`src/rtl/dmem_arbiter_pkg.sv`:
```
// dmem_arbiter_pkg: shared state encoding and counter width for the data-RAM arbiter.
package dmem_arbiter_pkg;
  localparam int CW = 4;
  typedef enum logic {S_CPU = 1'b0, S_DBG = 1'b1} state_t;
endpackage

```
`src/rtl/dmem_arb_fsm.sv`:
```
// dmem_arb_fsm: CPU-priority / locked-burst arbitration state, starvation and burst counters, grants.
module dmem_arb_fsm
  import dmem_arbiter_pkg::*;
#(
  parameter int STARVE_LIM = 3,
  parameter int MAX_BURST  = 4
) (
  input  logic CLK,
  input  logic Clrn,
  input  logic cpu_req,
  input  logic dbg_req,
  input  logic dbg_lock,
  output logic dbg_gnt,
  output logic cpu_stall
);
  state_t state;
  logic [CW-1:0] starve_cnt, burst_cnt;
  logic burst_end;
  always_comb begin
    dbg_gnt   = Clrn & dbg_req & (state == S_DBG | ~cpu_req | starve_cnt == CW'(STARVE_LIM));
    cpu_stall = cpu_req & dbg_gnt;
    burst_end = (burst_cnt + CW'(1)) == CW'(MAX_BURST);
  end
  // A one-grant burst limit never enters S_DBG, so the CPU regains priority right away.
  always_ff @(posedge CLK or negedge Clrn) begin
    if (!Clrn) begin
      state      <= S_CPU;
      starve_cnt <= '0;
      burst_cnt  <= '0;
    end else if (state == S_CPU) begin
      starve_cnt <= (dbg_gnt | ~dbg_req) ? '0 : starve_cnt + CW'(1);
      if (dbg_gnt & dbg_lock & (MAX_BURST > 1)) begin
        state     <= S_DBG;
        burst_cnt <= CW'(1);
      end
    end else begin
      starve_cnt <= '0;
      if (~dbg_lock | ~dbg_req | burst_end) begin
        state     <= S_CPU;
        burst_cnt <= '0;
      end else begin
        burst_cnt <= burst_cnt + CW'(1);
      end
    end
  end
endmodule

```
`src/rtl/dmem_arbiter.sv`:
```
// dmem_arbiter: shares the single-port data RAM between the MEM stage and a debug/loader port.
module dmem_arbiter
  import dmem_arbiter_pkg::*;
#(
  parameter int AW         = 32,
  parameter int DW         = 32,
  parameter int STARVE_LIM = 3,
  parameter int MAX_BURST  = 4
) (
  input  logic          CLK,
  input  logic          Clrn,
  input  logic          cpu_req,
  input  logic          cpu_we,
  input  logic [AW-1:0] cpu_addr,
  input  logic [DW-1:0] cpu_wdata,
  output logic [DW-1:0] cpu_rdata,
  output logic          cpu_stall,
  input  logic          dbg_req,
  input  logic          dbg_lock,
  input  logic          dbg_we,
  input  logic [AW-1:0] dbg_addr,
  input  logic [DW-1:0] dbg_wdata,
  output logic          dbg_gnt,
  output logic          dbg_rvalid,
  output logic [DW-1:0] dbg_rdata,
  output logic          ram_we,
  output logic [AW-1:0] ram_addr,
  output logic [DW-1:0] ram_wdata,
  input  logic [DW-1:0] ram_rdata
);
  dmem_arb_fsm #(.STARVE_LIM(STARVE_LIM), .MAX_BURST(MAX_BURST)) u_fsm (
    .CLK      (CLK),
    .Clrn     (Clrn),
    .cpu_req  (cpu_req),
    .dbg_req  (dbg_req),
    .dbg_lock (dbg_lock),
    .dbg_gnt  (dbg_gnt),
    .cpu_stall(cpu_stall)
  );
  // The CPU only reaches the RAM when debug is not granted, so a denied store never writes.
  always_comb begin
    cpu_rdata = ram_rdata;
    ram_addr  = dbg_gnt ? dbg_addr : cpu_addr;
    ram_wdata = dbg_gnt ? dbg_wdata : cpu_wdata;
    ram_we    = dbg_gnt ? dbg_we : Clrn & cpu_req & cpu_we;
  end
  always_ff @(posedge CLK or negedge Clrn) begin
    if (!Clrn) begin
      dbg_rvalid <= 1'b0;
      dbg_rdata  <= '0;
    end else begin
      dbg_rvalid <= dbg_gnt & ~dbg_we;
      if (dbg_gnt & ~dbg_we) dbg_rdata <= ram_rdata;
    end
  end
endmodule

```
`config.mk`:
```
export PLATFORM = ihp-sg13g2
export DESIGN_NAME = dmem_arbiter
export DESIGN_NICKNAME = d
export VERILOG_FILES = /design/src/rtl/dmem_arbiter_pkg.sv /design/src/rtl/dmem_arb_fsm.sv /design/src/rtl/dmem_arbiter.sv
export SDC_FILE = /design/constraint.sdc
export NUM_CORES = 1
export LEC_CHECK = 0
export BUFFER_PORTS_ARGS = -buffer_cell sg13g2_buf_2
export CORE_MARGIN = 25
export CORE_UTILIZATION = 30
export CTS_CLUSTER_SIZE = 4
export DETAILED_ROUTE_END_ITERATION = 8
export GPL_TIMING_DRIVEN = 0
export PLACE_DENSITY = 0.75
export SLEW_MARGIN = 20
export SYNTH_ARGS = -nofsm -noshare
export SYNTH_HDL_FRONTEND = slang
export SYNTH_SLANG_ARGS = --single-unit
```
`constraint.sdc`:
```
create_clock -name CLK -period 2.7 [get_ports CLK]
set_input_delay 0 -clock CLK [delete_from_list [all_inputs] [get_ports CLK]]
set_output_delay 0 -clock CLK [all_outputs]
set_load 0.05 [all_outputs]
```
==> reports/results.ini, run 1 <==
[die]
site_row_count = 32
die_x_um = 175
core-area_um2 = 15100
design.die.area_um2 = 30700
start_util_pct = 31.2
chipHeight_um = 175
boundaryPins = 299
tapcell.inserted = 0

[sta]
final.setup.tns_ps = 0
min_period_over_period_pct = 78.7
worstMarginPinSlew_ps = 269
grt_setup_unrepaired = false
finalCriticalPeriod_ps = 2120
setup_viol = 0
max_slew_margin_pct = 89.3
final.hold.worst_slack_ps = 15.7
hold_violations = 0
maxClockFrequency_ghz = 0.471
slew_viol_final = 0
fanout_violations = 0
clock_skew_after_layout_ps = 6.93

[global_route]
initial_antenna_violation_count = 0
gr-usage-all-layers_pct = 8.72
globalRouteOverflowTotal = 0
grt_pass1_wl_um = 28400
pin_count_of_the_biggest_net_entering_global_routing = 9
first_global_vias = 3200

[critical_path]
setup.worst_path.start_class = flip-flop
critical-path-top-delay-family = buffers and inverters
setup.worst_path.class = flip-flop to output port
slowest_stage = sg13g2_o21ai_1
crit_path_max_incr_delay_ps = 270
worst_ep_required_time_ps = 2700
crit_path_cell_trace = nand2_1 > o21ai_1 > nor2b_2 > buf_8 > buf_1 > buf_8 > buf_1 > mux2_1 > buf_2
critPathArrivalTime_ps = 2120
worstSetupStartpoint = u_fsm.starve_cnt[0]$_DFF_PN0_
critical_path.n_buffers_inverters = 5
regToRegStartpoint = u_fsm.starve_cnt[0]$_DFF_PN0_
largest_driver_fanout_on_the_critical_path = 8
endpoint_kind = output port

[layout]
n_antenna_cell = 0
nets_finish = 760
final.fill_count = 819
finish.cell_count_without_fillers = 597
final_layout_size_suffix_gt1_share_pct = 53.4
area.growth.synth_to_final_pct = 75.1

[detailed_routing]
route.antenna.remaining_nets = 0
detail_route.drc_violations = 0
post_drt_wl_per_cell_um = 35.0
avgViaCountPerCell = 5.04
finalWirelength_um = 20900
total_number_of_vias = 3006
first_iter_violations = 207
drt_pre_antenna_iters = 4

[worst_hold_path]
worst_hold_path_type = primary input to flip-flop
worst_hold_startpoint = dbg_req

[logic_synthesis]
syn_avg_cell_area_um2 = 20.2
synth_top_area_share_pct = 43.7
synth_top_cells_by_count = sg13g2_mux2_1, sg13g2_dfrbpq_1, sg13g2_buf_1, sg13g2_nand2_1
netlist_area_um2 = 4710
synth_simple_gate_area_share_pct = 6.59
most_numerous_cell_in_the_yosys_netlist = sg13g2_mux2_1
total_of_flip_flops_plus_latches_after_synthesis = 42
yosys_warnings = 1
synthesized_net_count = 400
synth-xor-area-share_pct = 1.23
synth.lib_cells_used.distinct = 24
combinational_family_with_the_most_area_after_synthesis = multiplexers
seq_area_frac_synth_pct = 43.7
synth_compound_area_share_pct = 2.20
netlist_instances = 233
synth_largest_area_cell = sg13g2_dfrbpq_1
postSynth.topFlopCell = sg13g2_dfrbpq_1
yosys-mux-area-fraction_pct = 37.0
netlist_top_cells_area = sg13g2_dfrbpq_1, sg13g2_mux2_1, sg13g2_buf_1

[power_and_ir_drop]
p_sw_share_pct = 32.6
power.leakage_nw = 503
combPwrFrac_pct = 38.7
max-vdd-ir-drop_mv = 3.56
pwr_density_cell_nw_per_um2 = 259
share_clk_of_total_power_pct = 12.7
fin_total_pwr_mw = 2.14
power.internal_mw = 1.44
switching_power_uw = 696
share_seq_of_total_power_pct = 48.6

[flow_run]
drv_cap = 0

[clock_network]
path_clk_slew_ps = 50
clock_latency_ps = 230
postCtsResizedCells = 0
tritoncts_clock_tree = built
htreeDepth = 3
number_of_buffers_between_clock_root_and_the_deepest_sink = 2
clk_root_buffer_cell = sg13g2_buf_4
cts.sinks = 42
cts_buffers = 9

[placement]
dp_hpwl_um = 17900
placed_cells_incl_taps = 549
buffers_on_ports = 298
place.gp.congestion = 0.692

[run_status]
run_status = finished clean

==> cells by family after synthesis <==
group           after synthesis
buf+inv                      46
mux                          96
xor+xnor                      4
flops                        42
simple gates                 34
compound gates               11
==> state kept, by name (all words and copies together), names as in the netlist <==
signal            count
dbg_rdata            32
u_fsm.state           1
u_fsm.burst_cnt       4
dbg_rvalid            1
u_fsm.starve_cnt      4
==> power by group through the flow <==
stage / clock network (mW) / logic, mW / registers [mW]
after floorplan: 0 / 0.319 / 1.22
after global placement: 0 / 0.783 / 1.04
after detailed placement: 0 / 0.800 / 1.05
after CTS: 0.278 / 0.829 / 1.04
after global routing: 0.308 / 0.865 / 1.05
final: 0.271 / 0.827 / 1.04
==> layout by cell type (no fill, tap or decap) <==
cell / netlist / layout
sg13g2_buf_1: 32 / 50
sg13g2_o21ai_1: 5 / 5
sg13g2_nor2_1: 1 / 1
sg13g2_xor2_1: 2 / 2
sg13g2_buf_2: 3 / 301
sg13g2_and4_1: 1 / 1
sg13g2_nand3_1: 5 / 5
sg13g2_nor4_1: 2 / 2
sg13g2_nand2b_1: 2 / 2
sg13g2_and2_1: 5 / 5
sg13g2_xnor2_1: 2 / 2
sg13g2_a21o_1: 1 / 1
sg13g2_mux2_1: 96 / 96
sg13g2_nand2_1: 8 / 8
sg13g2_dfrbpq_1: 42 / 42
sg13g2_nand4_1: 3 / 3
sg13g2_dlygate4sd3_1: 0 / 33
sg13g2_buf_4: 3 / 12
sg13g2_a21oi_1: 5 / 5
sg13g2_nor3_1: 1 / 1
sg13g2_buf_8: 5 / 5
sg13g2_inv_1: 3 / 9
sg13g2_nor2b_1: 2 / 2
sg13g2_or2_1: 3 / 3
sg13g2_nor2b_2: 1 / 1
==> timing repair <==
item,4_1_cts,5_1_grt
endpoints found under the hold margin,34,0
setup buffers,0,0
hold buffers,33,0
==> worst reg2reg max path, stage by stage, from the launching register on <==
cell,delay (ps)
sg13g2_dfrbpq_1,220
sg13g2_nand2_1,110
sg13g2_o21ai_1,270
sg13g2_and2_1,150
sg13g2_buf_2,130
sg13g2_buf_4,130
sg13g2_buf_1,220
sg13g2_mux2_1,210
==> stage by stage <==
step	setup slack (ps)	utilization, %	cell area (um2)
floorplan	1520	-	4710
global placement	1210	49.1	7410
detailed placement	662	50.0	7540
CTS	542	54.6	8240
global route	366	54.6	8240
finish	576	54.6	8240
==> routing by layer <==
| layer | vias up | wire length [um] | global-route usage [%] |
|---|---|---|---|
| Metal1 | 1551 | - | - |
| Metal2 | 1412 | 11000 | 21.6 |
| Metal3 | 43 | 9590 | 14.1 |
| Metal4 | 0 | 296 | 0 |
| Metal5 | - | 0 | 0 |
==> path summary, 6_finish.rpt <==
path	to	slack, ps	depth (start not counted)
hold reg to reg	u_fsm.starve_cnt[0]$_DFF_PN0_	290	1
setup / recovery	ram_addr[30]	580	9
max in group asynchronous	u_fsm.starve_cnt[3]$_DFF_PN0_	2060	4
hold / removal	u_fsm.burst_cnt[1]$_DFFE_PN0P_	20	3
setup reg to reg	dbg_rdata[6]$_DFFE_PN0P_	1150	7
min in group asynchronous	dbg_rdata[31]$_DFFE_PN0P_	160	2
==> layout make-up <==
cell class	instances	area, um2	area share (%)
plain buffers	43	421	5.11
clock buffers	9	131	1.58
clock inverters	6	32.7	0.396
inverters	3	16.3	0.198
multi-input cells	145	2210	26.8
flip-flops and latches	42	2060	25.0
repair buffers	349	3370	40.9
No activity file was read; power rests on OpenSTA's default activity.
==> inputs of run 2 (changes only) <==
- PLACE_DENSITY: 0.75 -> 0.77
- clock period: 2.7 -> 1.85 ns (I/O delays scaled with it)
==> reports/results.ini, run 2 (synthesis results as in run 1) <==
[placement]
buffers_on_ports = 298  ; unchanged
place.gp.congestion = 0.702  ; +1.4%
pre_cts_ws_ps = -332  ; -994 ps
dp_hpwl_um = 17600  ; -2.0%
place_area_um2 = 7550  ; about the same

[critical_path]
setup.worst_path.start_class = flip-flop
setup.worst_path.class = flip-flop to output port
critPathArrivalTime_ps = 1650  ; -470 ps
endpoint_kind = output port
largest_driver_fanout_on_the_critical_path = 8  ; unchanged
worst_ep_required_time_ps = 1850  ; -850 ps
reg2reg_setup_slack_ps = 330  ; -820 ps

[sta]
grt_setup_unrepaired = false
timing.final.ws_setup_ps = 201  ; -375 ps
max_slew_margin_pct = 90.7  ; +1.4 points
slew_viol_final = 0  ; unchanged
min_period_over_period_pct = 89.1
final.hold.worst_slack_ps = 155  ; +139 ps
worstMarginPinSlew_ps = 233  ; -35.5 ps
finalCriticalPeriod_ps = 1650
setup_viol = 0  ; unchanged
clock_skew_after_layout_ps = 6.19  ; -0.735 ps
fanout_violations = 0  ; unchanged
hold_violations = 0  ; unchanged
final.setup.tns_ps = 0  ; unchanged
maxClockFrequency_ghz = 0.607

[die]
tapcell.inserted = 0  ; unchanged
design.die.area_um2 = 30700  ; unchanged
site_row_count = 32  ; unchanged
die_x_um = 175  ; unchanged
start_util_pct = 31.2  ; unchanged
core-area_um2 = 15100  ; unchanged
boundaryPins = 299  ; unchanged
chipHeight_um = 175  ; unchanged

[layout]
top_register_by_number_of_flip_flops = dbg_rdata
final_layout_size_suffix_gt1_share_pct = 54.3  ; +0.90 points
final_cell_mix = sg13g2_buf_2, sg13g2_mux2_1, sg13g2_buf_1
nets_finish = 763  ; +0.39%
most_frequent_standard_cell_in_the_layout_excluding_fill_and_tap_cells = sg13g2_buf_2
largest_register_ff_count = 32  ; unchanged
final.fill_count = 807  ; -1.5%
n_antenna_cell = 0  ; unchanged
area.growth.synth_to_final_pct = 76.1
top_flop_regs = dbg_rdata: 32 flops, u_fsm.burst_cnt: 4 flops, u_fsm.starve_cnt: 4 flops
final_design_area_no_fill_um2 = 8290  ; +0.59%

[clock_network]
clk_root_buffer_cell = sg13g2_buf_4
tritoncts_clock_tree = built
number_of_buffers_between_clock_root_and_the_deepest_sink = 2  ; unchanged
cts.sinks = 42  ; unchanged
htreeDepth = 3  ; unchanged
path_clk_slew_ps = 50  ; about the same
cts_buffers = 9  ; unchanged
clock_latency_ps = 230  ; about the same

[global_route]
globalRouteOverflowTotal = 0  ; unchanged
gr-usage-all-layers_pct = 8.50  ; -0.22 points
pin_count_of_the_biggest_net_entering_global_routing = 9  ; unchanged
initial_antenna_violation_count = 0  ; unchanged
first_global_vias = 3144  ; -1.8%
grt_pass1_wl_um = 27600  ; -2.7%

[power_and_ir_drop]
pwr_density_cell_nw_per_um2 = 376  ; +45%
max-vdd-ir-drop_mv = 3.76  ; +5.7%
power.leakage_nw = 504  ; +0.19%

[detailed_routing]
detail_route.drc_violations = 0  ; unchanged
total_number_of_vias = 2996  ; -0.33%
post_drt_wl_per_cell_um = 34.2  ; -2.3%
route.antenna.remaining_nets = 0  ; unchanged
first_iter_violations = 217  ; +4.8%
finalWirelength_um = 20500  ; -1.8%
drt_pre_antenna_iters = 6  ; +2
avgViaCountPerCell = 4.99  ; -0.83%

[worst_hold_path]
worst_hold_path_type = primary input to async pin

[flow_run]
drv_cap = 0  ; unchanged

[run_status]
run_status = finished clean

## run 2: final timing paths
path	from	end	cells after the start
max	u_fsm.starve_cnt[0]$_DFF_PN0_	ram_wdata[25]	9
min	Clrn	u_fsm.burst_cnt[0]$_DFFE_PN0P_	2
max reg2reg	u_fsm.starve_cnt[0]$_DFF_PN0_	dbg_rdata[10]$_DFFE_PN0P_	8
min reg2reg	u_fsm.starve_cnt[0]$_DFF_PN0_	u_fsm.starve_cnt[0]$_DFF_PN0_	1
max in group asynchronous	Clrn	dbg_rdata[26]$_DFFE_PN0P_	4
min in group CLK	cpu_req	u_fsm.state$_DFF_PN0_	4
## run 2: layout make-up
class	instances	area, um2	share of cell area [%]
Clock inverter	6	32.7	0.394
Inverter	3	16.3	0.197
Sequential cell	42	2060	24.8
Clock buffer	9	131	1.58
Timing Repair Buffer	352	3420	41.3
Buffer	43	421	5.08
Multi-Input combinational cell	145	2210	26.7
## run 2: layer usage
metal / global-route usage, % / vias up / wire length, um
Metal4: 0.376 / 0 / 387
Metal2: 20.2 / 1384 / 10500
Metal3: 14.1 / 58 / 9610
Metal1: - / 1554 / -
Metal5: 0 / - / 0
## run 2: worst max-delay path: stages (launching register included)
cell and delay (ps):
sg13g2_dfrbpq_1 220, sg13g2_nand2_1 110, sg13g2_o21ai_1 130, sg13g2_nor2b_2 160, sg13g2_buf_8 90, sg13g2_buf_4 130, sg13g2_buf_8 90, sg13g2_buf_2 140
sg13g2_mux2_1 210, sg13g2_buf_2 150
## run 2: power breakdown
part	internal [mW]	switching (mW)
registers	1.45	0.0646
clock network	0.188	0.209
logic	0.468	0.739
total	2.10	1.01
## run 2: timing repair
action | CTS | global route
hold buffers | 33 | 1
pin swaps | 1 | 0
endpoints found under the setup margin | 39 | 31
gates resized for setup | 7 | 1
endpoints found under the hold margin | 34 | 1
setup buffers | 1 | 1
## run 2: per-stage QoR
step,power [mW],util (%),std cells
6_report,3.12,54.9,600
5_1_grt,3.24,54.9,600
4_1_cts,3.13,54.8,599
3_5_place_dp,2.69,50.0,550
3_3_place_gp,2.66,49.1,531
2_1_floorplan,2.25,-,233
